[src/rtl/usb_line_ctrl.sv]
// -----------------------------------------------------------------------------
// usb_line_ctrl
//
// Full-speed bus line-condition controller on the UTMI receive side.
// Watches the registered line state and the rx/tx activity flags to detect
// bus reset, suspend and host resume. Sequences device remote wakeup by
// asking the transmitter to drive K. Drives SuspendM back to the macrocell
// and reports bus events to the SIE.
//
// All cycle counts are in clk cycles (48 MHz, 4x the FS bit rate).
//
// Ports:
//   clk               in   clock
//   rst               in   asynchronous, active-high reset
//   line_state        in   registered line state from the UTM receiver
//   rx_active         in   receive FSM active
//   tx_active         in   transmitter active
//   remote_wakeup_en  in   host has enabled remote wakeup (level)
//   wakeup_req        in   wakeup request, level held by the requester
//   suspend_m         out  UTMI SuspendM, 0 = macrocell suspended
//   usb_reset         out  high while in BUS_RESET
//   usb_suspend       out  high while in SUSPENDED or WAKEUP
//   resume_done       out  one-cycle pulse on RESUMING -> ACTIVE
//   drive_k           out  request to the transmitter to force K on the bus
//   ctrl_state        out  current FSM state encoding (debug)
// -----------------------------------------------------------------------------

package usb_line_pkg;

    // UTMI LineState encoding: {DM, DP} as seen by a full-speed receiver.
    typedef enum logic [1:0] {
        LS_SE0 = 2'b00,
        LS_J   = 2'b01,
        LS_K   = 2'b10,
        LS_SE1 = 2'b11
    } utmi_line_state_t;

endpackage

module usb_line_ctrl
    import usb_line_pkg::*;
#(
    parameter int RESET_DETECT_CYC  = 480,
    parameter int SUSPEND_CYC       = 144000,
    parameter int RESUME_DETECT_CYC = 48,
    parameter int WAKEUP_IDLE_CYC   = 240000,
    parameter int WAKEUP_DRIVE_CYC  = 96000
) (
    input  logic             clk,
    input  logic             rst,
    input  utmi_line_state_t line_state,
    input  logic             rx_active,
    input  logic             tx_active,
    input  logic             remote_wakeup_en,
    input  logic             wakeup_req,
    output logic             suspend_m,
    output logic             usb_reset,
    output logic             usb_suspend,
    output logic             resume_done,
    output logic             drive_k,
    output logic [2:0]       ctrl_state
);

    function automatic int max2(input int a, input int b);
        return (a > b) ? a : b;
    endfunction

    localparam int MAX_CYC = max2(max2(max2(RESET_DETECT_CYC, SUSPEND_CYC),
                                       max2(RESUME_DETECT_CYC, WAKEUP_IDLE_CYC)),
                                  WAKEUP_DRIVE_CYC);
    localparam int CNT_W   = $clog2(MAX_CYC) + 1;

    typedef logic [CNT_W-1:0] cnt_t;

    // A run counter holds the number of qualifying samples *before* the
    // current one, so the N-th sample is the one that sees count N-1.
    localparam cnt_t RESET_LAST   = cnt_t'(RESET_DETECT_CYC - 1);
    localparam cnt_t SUSPEND_LAST = cnt_t'(SUSPEND_CYC - 1);
    localparam cnt_t RESUME_LAST  = cnt_t'(RESUME_DETECT_CYC - 1);
    localparam cnt_t DRIVE_LAST   = cnt_t'(WAKEUP_DRIVE_CYC - 1);
    localparam cnt_t WAKE_IDLE    = cnt_t'(WAKEUP_IDLE_CYC);

    localparam logic [2:0] ST_ACTIVE    = 3'd0;
    localparam logic [2:0] ST_BUS_RESET = 3'd1;
    localparam logic [2:0] ST_SUSPENDED = 3'd2;
    localparam logic [2:0] ST_RESUMING  = 3'd3;
    localparam logic [2:0] ST_WAKEUP    = 3'd4;

    function automatic cnt_t sat_inc(input cnt_t v);
        return (v == '1) ? v : v + cnt_t'(1);
    endfunction

    logic [2:0] state_q, state_d;
    cnt_t       se0_cnt_q, se0_cnt_d;
    cnt_t       idle_cnt_q, idle_cnt_d;
    cnt_t       k_cnt_q, k_cnt_d;
    cnt_t       drv_cnt_q, drv_cnt_d;
    cnt_t       susp_cnt_q, susp_cnt_d;
    logic       se0_seen_q, se0_seen_d;

    logic       suspend_m_q, usb_reset_q, usb_suspend_q, resume_done_q, drive_k_q;

    logic       se0_now, j_now, k_now, idle_now;
    logic       reset_hit, suspend_hit, resume_hit, wake_ok, drive_done;

    // ---------------------------------------------------------------------
    // Line condition decode and run counters
    // ---------------------------------------------------------------------
    always_comb begin
        se0_now  = (line_state == LS_SE0);
        j_now    = (line_state == LS_J);
        k_now    = (line_state == LS_K);
        idle_now = j_now && !rx_active && !tx_active;

        se0_cnt_d  = se0_now  ? sat_inc(se0_cnt_q)  : '0;
        idle_cnt_d = idle_now ? sat_inc(idle_cnt_q) : '0;
        // Our own driven K must not look like a host resume.
        k_cnt_d    = (k_now && !drive_k_q) ? sat_inc(k_cnt_q) : '0;
        drv_cnt_d  = (state_q == ST_WAKEUP)    ? sat_inc(drv_cnt_q)  : '0;
        susp_cnt_d = (state_q == ST_SUSPENDED) ? sat_inc(susp_cnt_q) : '0;

        reset_hit   = se0_now  && (se0_cnt_q  >= RESET_LAST);
        suspend_hit = idle_now && (idle_cnt_q >= SUSPEND_LAST);
        resume_hit  = k_now && !drive_k_q && (k_cnt_q >= RESUME_LAST);
        // Level-qualified only: a request held from before eligibility is
        // honoured once the idle time has elapsed, nothing is latched.
        wake_ok     = wakeup_req && remote_wakeup_en && (susp_cnt_q >= WAKE_IDLE);
        drive_done  = (drv_cnt_q >= DRIVE_LAST);

        // The resume sequence ends with SE0 (EOP) followed by J.
        se0_seen_d  = (state_q == ST_RESUMING) && (se0_seen_q || se0_now);
    end

    // ---------------------------------------------------------------------
    // Next-state logic
    // ---------------------------------------------------------------------
    // NOTE: every combinational output gets a default at the top of the block
    // so no path leaves it unassigned, which would infer a latch.
    always_comb begin
        state_d = state_q;
        case (state_q)
            ST_ACTIVE: begin
                if (reset_hit)        state_d = ST_BUS_RESET;
                else if (suspend_hit) state_d = ST_SUSPENDED;
            end
            ST_BUS_RESET: begin
                if (!se0_now)         state_d = ST_ACTIVE;
            end
            ST_SUSPENDED: begin
                if (reset_hit)        state_d = ST_BUS_RESET;
                else if (resume_hit)  state_d = ST_RESUMING;
                else if (wake_ok)     state_d = ST_WAKEUP;
            end
            ST_WAKEUP: begin
                // Bus is ours while driving K; line activity is ignored.
                if (drive_done)       state_d = ST_RESUMING;
            end
            ST_RESUMING: begin
                if (reset_hit)                 state_d = ST_BUS_RESET;
                else if (j_now && se0_seen_q)  state_d = ST_ACTIVE;
            end
            default:                  state_d = ST_ACTIVE;
        endcase
    end

    // ---------------------------------------------------------------------
    // State, counters and registered outputs
    // ---------------------------------------------------------------------
    // NOTE: sequential state uses non-blocking assignments so every register
    // samples the pre-edge value of every other register.
    always_ff @(posedge clk or posedge rst) begin
        if (rst) begin
            state_q       <= ST_ACTIVE;
            se0_cnt_q     <= '0;
            idle_cnt_q    <= '0;
            k_cnt_q       <= '0;
            drv_cnt_q     <= '0;
            susp_cnt_q    <= '0;
            se0_seen_q    <= 1'b0;
            suspend_m_q   <= 1'b1;
            usb_reset_q   <= 1'b0;
            usb_suspend_q <= 1'b0;
            resume_done_q <= 1'b0;
            drive_k_q     <= 1'b0;
        end else begin
            state_q       <= state_d;
            se0_cnt_q     <= se0_cnt_d;
            idle_cnt_q    <= idle_cnt_d;
            k_cnt_q       <= k_cnt_d;
            drv_cnt_q     <= drv_cnt_d;
            susp_cnt_q    <= susp_cnt_d;
            se0_seen_q    <= se0_seen_d;
            // Outputs decode the next state so they change on the same edge
            // as the state register.
            suspend_m_q   <= (state_d != ST_SUSPENDED);
            usb_reset_q   <= (state_d == ST_BUS_RESET);
            usb_suspend_q <= (state_d == ST_SUSPENDED) || (state_d == ST_WAKEUP);
            resume_done_q <= (state_q == ST_RESUMING) && (state_d == ST_ACTIVE);
            drive_k_q     <= (state_d == ST_WAKEUP);
        end
    end

    assign suspend_m   = suspend_m_q;
    assign usb_reset   = usb_reset_q;
    assign usb_suspend = usb_suspend_q;
    assign resume_done = resume_done_q;
    assign drive_k     = drive_k_q;
    assign ctrl_state  = state_q;

endmodule

[config.mk]
export PLATFORM = ihp-sg13g2
export DESIGN_NAME = usb_line_ctrl
export DESIGN_NICKNAME = d
export VERILOG_FILES = /design/src/rtl/usb_line_ctrl.sv
export SDC_FILE = /design/constraint.sdc
export NUM_CORES = 1
export LEC_CHECK = 0
export BUFFER_PORTS_ARGS = -buffer_cell sg13g2_buf_4
export CAP_MARGIN = 20
export CORE_MARGIN = 20
export CORE_UTILIZATION = 35
export DETAILED_ROUTE_END_ITERATION = 8
export PLACE_DENSITY = 0.57
export SLEW_MARGIN = 5
export SYNTH_ARGS = -nofsm -noshare
export SYNTH_HDL_FRONTEND = slang
export SYNTH_SLANG_ARGS = --single-unit
[constraint.sdc]
create_clock -name clk -period 6.09 [get_ports clk]
set_input_delay 1.827 -clock clk [delete_from_list [all_inputs] [get_ports clk]]
set_output_delay 1.827 -clock clk [all_outputs]
set_load 0.1 [all_outputs]
==> results of run 1 <==
==> cells by family after synthesis <==
family / count (synthesis) / share of synthesized area, %
AOI/OAI and AO/OA: 64 / 6.304
xor gates and xnor gates: 52 / 7.854
buffers and inverters: 44 / 3.417
DFF: 103 / 52.50
muxes: 2 / 0.3776
and+or+nand+nor: 300 / 29.55
==> worst max-delay path: cells and delay by family <==
family | cells | cell delay (ns)
buffers and inverters | 6 | 1.04
==> stage by stage <==
step,std cells,power [W],util (%),hold WS [ns]
after floorplan,565,0.0009722,-,0.2602
after global placement,582,0.0009877,36.51,0.2795
after detailed placement,582,0.0009883,36.51,0.2803
after CTS,608,0.001588,39.49,0.2897
after global routing,608,0.001618,39.49,0.3021
final,608,0.001573,39.49,0.2844
==> worst paths after layout <==
check | endpoint | slack, ns | from | depth (start not counted)
worst max register to register | k_cnt_q[5] | 4.63 | k_cnt_q[1] | 6
min in group asynchronous | drv_cnt_q[15] | 1.81 | rst | 2
max in group clk | ctrl_state[0] | 3.46 | ctrl_state[0] | 1
worst max-delay path | susp_cnt_q[0] | 3.35 | rst | 6
worst min register to register | idle_cnt_q[3] | 0.28 | idle_cnt_q[3] | 1
worst min-delay path | idle_cnt_q[3] | 0.28 | idle_cnt_q[3] | 1
==> registers in the layout, indices dropped and copies added (netlist names) <==
| signal | cells |
|---|---|
| usb_suspend | 1 |
| resume_done | 1 |
| se0_cnt_q | 19 |
| susp_cnt_q | 19 |
| k_cnt_q | 19 |
| ctrl_state | 2 |
| suspend_m | 1 |
| idle_cnt_q | 19 |
| drv_cnt_q | 19 |
| drive_k | 1 |
| usb_reset | 1 |
| se0_seen_q | 1 |
==> area by class of cell <==
| type | count | share of cell area (%) |
|---|---|---|
| Clock inverter | 9 | 0.4623 |
| Multi-Input combinational cell | 418 | 39.98 |
| Timing Repair Buffer | 42 | 3.903 |
| Sequential cell | 103 | 47.61 |
| Inverter | 19 | 0.9759 |
| Clock buffer | 17 | 7.071 |
==> power by group <==
group	switching, W	internal [W]
clock network	0.000195	0.000398
logic	0.0000360	0.0000141
registers	0.00000434	0.000924
total	0.000236	0.00134
==> layer usage <==
| metal | vias up | share of wire [%] | track usage [%] |
|---|---|---|---|
| Metal5 | - | 0 | 0 |
| Metal1 | 2120 | - | - |
| Metal4 | 0 | 2.0 | 0 |
| Metal2 | 1776 | 57 | 12.75 |
| Metal3 | 57 | 41 | 7.533 |
==> cell usage after synthesis (2+ instances only) <==
| cell type | count | area [um2] |
|---|---|---|
| dfrbpq_1 | 103 | 5046 |
| nor2_1 | 75 | 544.3 |
| a21oi_1 | 48 | 435.5 |
| nand2_1 | 37 | 268.5 |
| xor2_1 | 34 | 493.5 |
| nor3_1 | 32 | 290.3 |
| nand3_1 | 31 | 281.2 |
| and3_1 | 20 | 254.0 |
| inv_1 | 19 | 103.4 |
| and2_1 | 18 | 163.3 |
| nand4_1 | 18 | 196.0 |
| xnor2_1 | 18 | 261.3 |
| and4_1 | 17 | 246.8 |
| buf_1 | 17 | 123.4 |
| nor4_1 | 10 | 108.9 |
| or2_1 | 10 | 90.72 |
| nor2b_1 | 9 | 81.65 |
| o21ai_1 | 9 | 81.65 |
| buf_2 | 6 | 54.43 |
| nand2b_1 | 6 | 54.43 |
| nor4_2 | 4 | 87.09 |
| or3_1 | 4 | 50.80 |
| a22oi_1 | 3 | 32.55 |
| a221oi_1 | 2 | 29.03 |
| and4_2 | 2 | 32.66 |
| buf_8 | 2 | 47.17 |
| mux2_1 | 2 | 36.29 |
| nand2_2 | 2 | 21.77 |
==> flow_metrics.tcl, run 1 <==
set metrics [dict create \
    wl_um 14660 \
    cts_hold_buffers 0 \
    dieArea_um2 42320 \
    status "complete, but fails checks" \
    drive_above_1_share_pct 7.237 \
    p_per_area_nw_per_um2 148.4 \
    drt_iter0_drc 200 \
    postLayoutCellArea_um2 10600 \
    portBuffers 15 \
    rows 43 \
    avgSynthCellArea_um2 17.01 \
    maxSlewViolCount 0 \
    fillers 1646 \
    wl_metal4_um 296 \
    start_util_pct 35.81 \
    cts_made_buffers 17 \
    pre_cts_slack_ns 3.014 \
    hold_path_class "reg -> reg" \
    tightest_slew_ns 0.4137 \
    synth-seq-area-share_pct 52.50 \
    syn_nets 573 \
    skew_ns 0.01623 \
    antenna_cells 0 \
    clock_latency_ns 0.31 \
    path_class "in -> async" \
    fin_crit_sh_pct 45.06 \
    syn_to_final_growth_pct 10.27 \
    syn_area_um2 9611 \
    final-seq-area_um2 5046 \
    dr.pass1.iters 5 \
    ys_ff_latch 103 \
    cts.path.max_buffers 2 \
    final_nets 609 \
    die-width_um 205.7 \
    root_buffer "buf_8" \
    cap_viol_max_count 0 \
    finalCriticalPeriod_ns 2.744 \
    relSlewSlack_pct 83.50 \
    grt_use_total_pct 4.921 \
    hpwlAfterDp_um 11070 \
    die_h_um 205.7 \
    vias 3953 \
    place.gp.congestion 0.4562 \
    via_per_inst 6.502 \
    grt_pass1_vias 3984 \
    timing.critical_path.slowest_cell_delay_ns 0.25 \
    grt_pass1_wl_um 24360 \
    post-cts-setup-buffers 0 \
    fanout_violations 1 \
    crit_path_max_fanout 8 \
    fin_ws_ns 3.346 \
    ir_worst_vdd_v 0.001427 \
    fin_setup_tns_ns 0 \
    yosys_warnings 1 \
    antenna_left 0 \
    critPathLaunchType "input port" \
    overflow 0 \
    antenna_found_initial 0 \
    setup_violations 0 \
    end_kind "asynchronous set/reset pin" \
    yosys.cell_types.count 35 \
    synth_ff_type "dfrbpq_1" \
    route.metal3.wl_um 6074 \
    tap_cells 0 \
    report.final.hold_viol_count 0 \
    cts_tree "built" \
    drc 0 \
    clock-sinks 103 \
    grt_start_max_net_pins 17 \
    multi_input_area_um2 4237 \
    rsz0062_at_grt "false" \
    wl_per_cell_um 24.12 \
    cpMaxStageDelayCell "buf_1" \
    cts.clk_slew.worst_paths_ns 0.03 \
    final_common_cell "dfrbpq_1" \
    crit_required_ns 6.20 \
    cts_max_level 4 \
    placed_cell_area_um2 9800 \
    wl_metal2_um 8292 \
    core_um2 26840 \
    cts_resized 0 \
    crit_arrival_ns 2.86 \
    boundaryPins 16 \
    final_cell_mix "dfrbpq_1 (103), nor2_1 (75), a21oi_1 (48), nand2_1 (37), xor2_1 (34)" \
    p_leak_nw 1065 \
    failed_checks "max-fanout violations" \
    crit_path_frequent_cell "buf_1" \
    syn_inst 565 \
    crit_chain "buf_4 > inv_1 > buf_1 > buf_1 > buf_1 > buf_1" \
    fmax_mhz 364.4 \
]
No activity file was read; power rests on OpenSTA's default activity.
==> inputs of run 2 (changes only) <==
ABC_AREA = 1   (was not set)
clock period = 2.7 ns   (was 6.09 ns; I/O delays follow)
==> flow_metrics.tcl, run 2 <==
set metrics [dict create \
    status "complete, but fails checks" \
    failed_checks "max-fanout violations" \
    place.gp.congestion 0.4653 \
    cts_made_buffers 17 \
    setup_violations 0 \
    drive_above_1_share_pct 11.13 \
    cts_resized 0 \
    yosysTopAreaCellShare_pct 52.82 \
    report.final.hold_viol_count 0 \
    p_per_area_nw_per_um2 331.8 \
    synth_most_common_cell "dfrbpq_1" \
    finalCriticalPeriod_ns 1.875 \
    synth-seq-area-share_pct 52.82 \
    cts.clk_slew.worst_paths_ns 0.03 \
    final_common_cell "dfrbpq_1" \
    avgSynthCellArea_um2 14.95 \
    p_leak_nw 1017 \
    crit_path_max_fanout 6 \
    ir_worst_vdd_v 0.01158 \
    metal3_usage_pct 7.844 \
    syn_area_um2 9553 \
    relSlewSlack_pct 79.51 \
    finish.utilization_pct 40.58 \
    globalRoutemetal2Util_pct 12.12 \
    skew_ns 0.01503 \
    post-cts-setup-buffers 0 \
    vias 4194 \
    fanout_violations 1 \
    grt_use_total_pct 4.898 \
    start_util_pct 36.55 \
    root_buffer "buf_8" \
    wl_per_cell_um 20.92 \
    antenna_found_initial 0 \
    grt_pass1_vias 4288 \
    cts_hold_buffers 0 \
    cap_viol_max_count 0 \
    dieArea_um2 42110 \
    maxSlewViolCount 0 \
    portBuffers 15 \
    synth_ff_type "dfrbpq_1" \
    syn_nets 647 \
    syn_to_final_growth_pct 11.04 \
    synth_top_area_cell "dfrbpq_1" \
    hpwlAfterDp_um 11120 \
    fmax_mhz 533.4 \
    clock-sinks 103 \
    yosys.cell_types.count 33 \
    final_cell_mix "dfrbpq_1 (103), inv_1 (100), nand2_1 (87), nor2_1 (68), a21oi_1 (63)" \
    busiest_layer "Metal2" \
    synth_area_leaders "dfrbpq_1 (53%), nand2_1 (6.6%), a21oi_1 (6.0%), inv_1 (5.2%), nor2_1 (5.2%)" \
    multi_input_area_um2 3812 \
    hold_path_class "reg -> reg" \
    grt_pass1_wl_um 24580 \
    cts_tree "built" \
    fin_setup_tns_ns 0 \
    end_kind "register" \
    boundaryPins 16 \
    crit_arrival_ns 2.04 \
    dr.pass1.iters 4 \
    drc 0 \
    core_um2 26140 \
    final-seq-area_um2 5046 \
    rows 42 \
    overflow 0 \
    tap_cells 0 \
    ys_ff_latch 103 \
    wl_um 14480 \
    via_per_inst 6.061 \
    synth_common_cells "dfrbpq_1 (103), inv_1 (92), nand2_1 (87)" \
    crit_required_ns 2.87 \
    clock_latency_ns 0.31 \
    grt_use_metal4_pct 0.1050 \
    yosys_warnings 1 \
    drt_iter0_drc 143 \
    antenna_cells 0 \
    critPathLaunchType "register" \
    fin_crit_sh_pct 69.44 \
    die-width_um 205.2 \
    antenna_left 0 \
    tightest_slew_ns 0.5137 \
    syn_inst 639 \
    final_nets 693 \
    fillers 1628 \
    die_h_um 205.2 \
    cts_max_level 4 \
    rsz0062_at_grt "false" \
    cts.path.max_buffers 2 \
    path_class "reg -> reg" \
    grt_start_max_net_pins 17 \
]
-- run 2: cell type report --
cell class | count | share of cell area, %
sequential | 103 | 47.57
multi-input combinational | 425 | 35.94
clock buffer | 17 | 7.065
inverter | 94 | 4.875
timing repair buffer | 44 | 4.088
clock inverter | 9 | 0.4619
-- run 2: where the power goes --
group / switching, W / internal (W) / total, W
Combinational: 0.0000668 / 0.0000262 / 0.0000931
Sequential: 0.00000687 / 0.00208 / 0.00208
Clock: 0.000444 / 0.000897 / 0.00134
Total: 0.000517 / 0.00300 / 0.00352
-- run 2: cell families after synthesis --
family,count (synthesis),synth area share (%)
AO/OA/AOI/OAI,110,10.90
flip-flops,103,52.82
buffers and inverters,111,7.274
AND/OR/NAND/NOR,313,28.70
XOR/XNOR,2,0.3039
-- run 2: worst paths after layout --
kind | startpoint | cells past startpoint | to | slack (ns)
min in group asynchronous | rst | 2 | idle_cnt_q[4] | 0.74
max in group asynchronous | rst | 5 | k_cnt_q[14] | 1.28
hold / removal | se0_cnt_q[4] | 2 | se0_cnt_q[4] | 0.29
setup reg to reg | idle_cnt_q[0] | 12 | idle_cnt_q[3] | 0.83
setup / recovery | idle_cnt_q[0] | 12 | idle_cnt_q[3] | 0.83
hold reg to reg | se0_cnt_q[4] | 2 | se0_cnt_q[4] | 0.29
-- run 2: worst max-delay path, cell delays in order, from the launching register on --
cell,delay [ns]
dfrbpq_1,0.20
nand2_2,0.07
nor2_2,0.09
nand2_2,0.09
nor2_2,0.12
nand3b_1,0.14
nor3_1,0.22
nand4_1,0.38
nand2_1,0.16
nor2_1,0.08
inv_1,0.05
nor2b_1,0.05
nor3_1,0.09
-- run 2: stage by stage --
stage                     total power, W  instances  worst slack (ns)  instance area (um2)  hold slack (ns)
final                           0.003519        692            0.8252                10610           0.2895
after detailed placement        0.002200        666            0.6383                 9809           0.2833
after floorplan                 0.002163        639            0.7811                 9555           0.2654
after global routing            0.003617        692            0.6422                10610           0.3045
after CTS                       0.003550        692            0.8600                10610           0.2919
after global placement          0.002197        666            0.6649                 9809           0.2753
-- run 2: per-layer routing --
metal | routed length (um) | up-vias
Metal1 | - | 2257
Metal3 | 6347 | 57
Metal2 | 7790 | 1880
Metal4 | 339 | 0
Metal5 | 0 | -
==> inputs of run 3 (changes only) <==
PLACE_DENSITY = 0.59   (was 0.57)
clock period = 1.7 ns   (was 2.7 ns; I/O delays follow)
==> flow_metrics.tcl, run 3 (synthesized netlist as in run 2, its figures left out) <==
set metrics [dict create \
    place.gp.congestion 0.4630 \
    wl_um 14700 \
    report.final.hold_viol_count 0 \
    wl_metal4_um 289 \
    overflow 0 \
    min_from "susp_cnt_q[6]" \
    dieArea_um2 42110 \
    drive_above_1_share_pct 11.89 \
    cts.clk_slew.worst_paths_ns 0.03 \
    cts.path.max_buffers 2 \
    setup_violations 0 \
    boundaryPins 16 \
    worst_r2r_path_depth 11 \
    tap_cells 0 \
    die-width_um 205.2 \
    portBuffers 15 \
    via_per_inst 5.986 \
    fin_ws_ns 0.1247 \
    rows 42 \
    critPathBufInv 2 \
    holdPathEnd "susp_cnt_q[6]" \
    instances_no_fill 723 \
    critPathLaunchType "register" \
    cts_tree "built" \
    wl_per_cell_um 20.33 \
    failed_checks "max-fanout violations" \
    cts_made_buffers 17 \
    p_per_area_nw_per_um2 513.9 \
    wl_metal2_um 8218 \
    fin_crit_sh_pct 92.67 \
    antenna_found_initial 0 \
    hold_depth 2 \
    antenna_left 0 \
    fillers 1609 \
    relSlewSlack_pct 89.60 \
    syn_to_final_growth_pct 14.00 \
    r2r_end "se0_cnt_q[15]" \
    crit_required_ns 1.87 \
    skew_ns 0.01047 \
    status "complete, but fails checks" \
    p_total_w 0.005596 \
    vias 4328 \
    antenna_cells 0 \
    dr.pass1.iters 4 \
    root_buffer "buf_8" \
    r2r_slack_ns 0.12 \
    start_util_pct 36.55 \
    drt_iter0_drc 182 \
    die_h_um 205.2 \
    fmax_mhz 634.8 \
    postLayoutCellArea_um2 10890 \
    route.metal3.wl_um 6190 \
    cts_max_level 4 \
    crit_chain "nand3_1 > nor2_2 > inv_1 > nor3_2 > nand4_1 > buf_4 > nor2_2 > nand2_2 > nand3_1 > o21ai_1 > a21oi_1" \
    final_common_cell "dfrbpq_1" \
    placed_cell_area_um2 9983 \
    crit_path_max_fanout 5 \
    final_nets 724 \
    path_class "reg -> reg" \
    grt_use_total_pct 4.882 \
    timing.critical_path.slowest_cell_delay_ns 0.21 \
    end_kind "register" \
    fanout_violations 1 \
    final_cell_mix "dfrbpq_1 (102), inv_1 (100), nand2_1 (87), nor2_1 (68), a21oi_1 (63)" \
    r2r_start "se0_cnt_q[6]" \
    pre_cts_slack_ns 0.1148 \
    clock-sinks 103 \
    cpMaxStageDelayCell "dfrbpq_1" \
    core_um2 26140 \
    finalCriticalPeriod_ns 1.575 \
    grt_start_max_net_pins 17 \
    grt_pass1_wl_um 24560 \
    cap_viol_max_count 0 \
    maxSlewViolCount 0 \
    hold_path_class "reg -> reg" \
    fin_setup_tns_ns 0 \
    grt_pass1_vias 4301 \
    place_inst 688 \
    tightest_slew_ns 0.2607 \
    clock_latency_ns 0.30 \
    cts_hold_buffers 0 \
    drc 0 \
    hpwlAfterDp_um 11120 \
    crit_arrival_ns 1.75 \
    ir_worst_vdd_v 0.01395 \
    cp_top_family "simple AND/OR/NAND/NOR gates" \
    p_leak_nw 1000 \
]
## run 3: cell count changes in the layout (fill, tap and decap cells not counted)
cell / previous run / this run
buf_2: 3 / 4
nor3_1: 35 / 33
dfrbpq_2: 0 / 1
nor3_2: 6 / 8
nor4_1: 4 / 3
dfrbpq_1: 103 / 102
nor4_2: 1 / 2
buf_4: 15 / 19
buf_1: 26 / 52
## run 3: stage by stage
| stage | utilization, % | hold WS (ns) |
|---|---|---|
| 3_3_place_gp | 38.19 | 0.2787 |
| 5_1_grt | 41.66 | 0.3116 |
| 3_5_place_dp | 38.19 | 0.2828 |
| 2_1_floorplan | - | 0.2654 |
| 4_1_cts | 41.25 | 0.2907 |
| 6_report | 41.66 | 0.2891 |
## run 3: timing repair
item | in CTS | in global routing
endpoints found under the setup margin | 0 | 52
gates resized for setup | 0 | 7
setup buffers | 0 | 9
endpoints found under the hold margin | 0 | 0
## run 3: metal layers
layer / up-vias / track usage, % / share of wire, %
Metal5: - / 0 / 0
Metal4: 0 / 0.07353 / 2.0
Metal3: 54 / 7.771 / 42
Metal2: 1949 / 12.17 / 56
Metal1: 2325 / - / -
## run 3: layout make-up
cell class,count,area (um2),share of cell area (%)
timing repair buffer,75,689.5,6.331
inverter,94,517.1,4.748
clock buffer,17,749.3,6.881
sequential,103,5048,46.35
multi-input combinational,425,3837,35.24
clock inverter,9,48.99,0.4499
## run 3: where the power goes
| part | switching (W) | total [W] | internal, W |
|---|---|---|---|
| clock | 0.000708 | 0.00213 | 0.00142 |
| combinational | 0.000109 | 0.000154 | 0.0000447 |
| sequential | 0.00000964 | 0.00331 | 0.00330 |
| total | 0.000827 | 0.00560 | 0.00477 |
## run 3: worst max-delay path by stage
stage | start | to | slack (ns) | cells past startpoint
2_1_floorplan | rst | ctrl_state[0] | 0.08 | 1
6_report | se0_cnt_q[6] | se0_cnt_q[15] | 0.12 | 11
4_1_cts | se0_cnt_q[0] | se0_cnt_q[15] | 0.10 | 10
3_5_place_dp | drv_cnt_q[0] | drv_cnt_q[13] | 0.11 | 13
5_1_grt | se0_cnt_q[0] | se0_cnt_q[12] | -0.05 | 11
3_3_place_gp | drv_cnt_q[0] | drv_cnt_q[13] | 0.16 | 13
## run 3: worst register-to-register path: cells and delay by family (launching register included)
kind	cells	stage delay (ns)
buffers and inverters	2	0.18
DFF	1	0.21
and+or+nand+nor	7	0.89
AOI/OAI and AO/OA	2	0.16
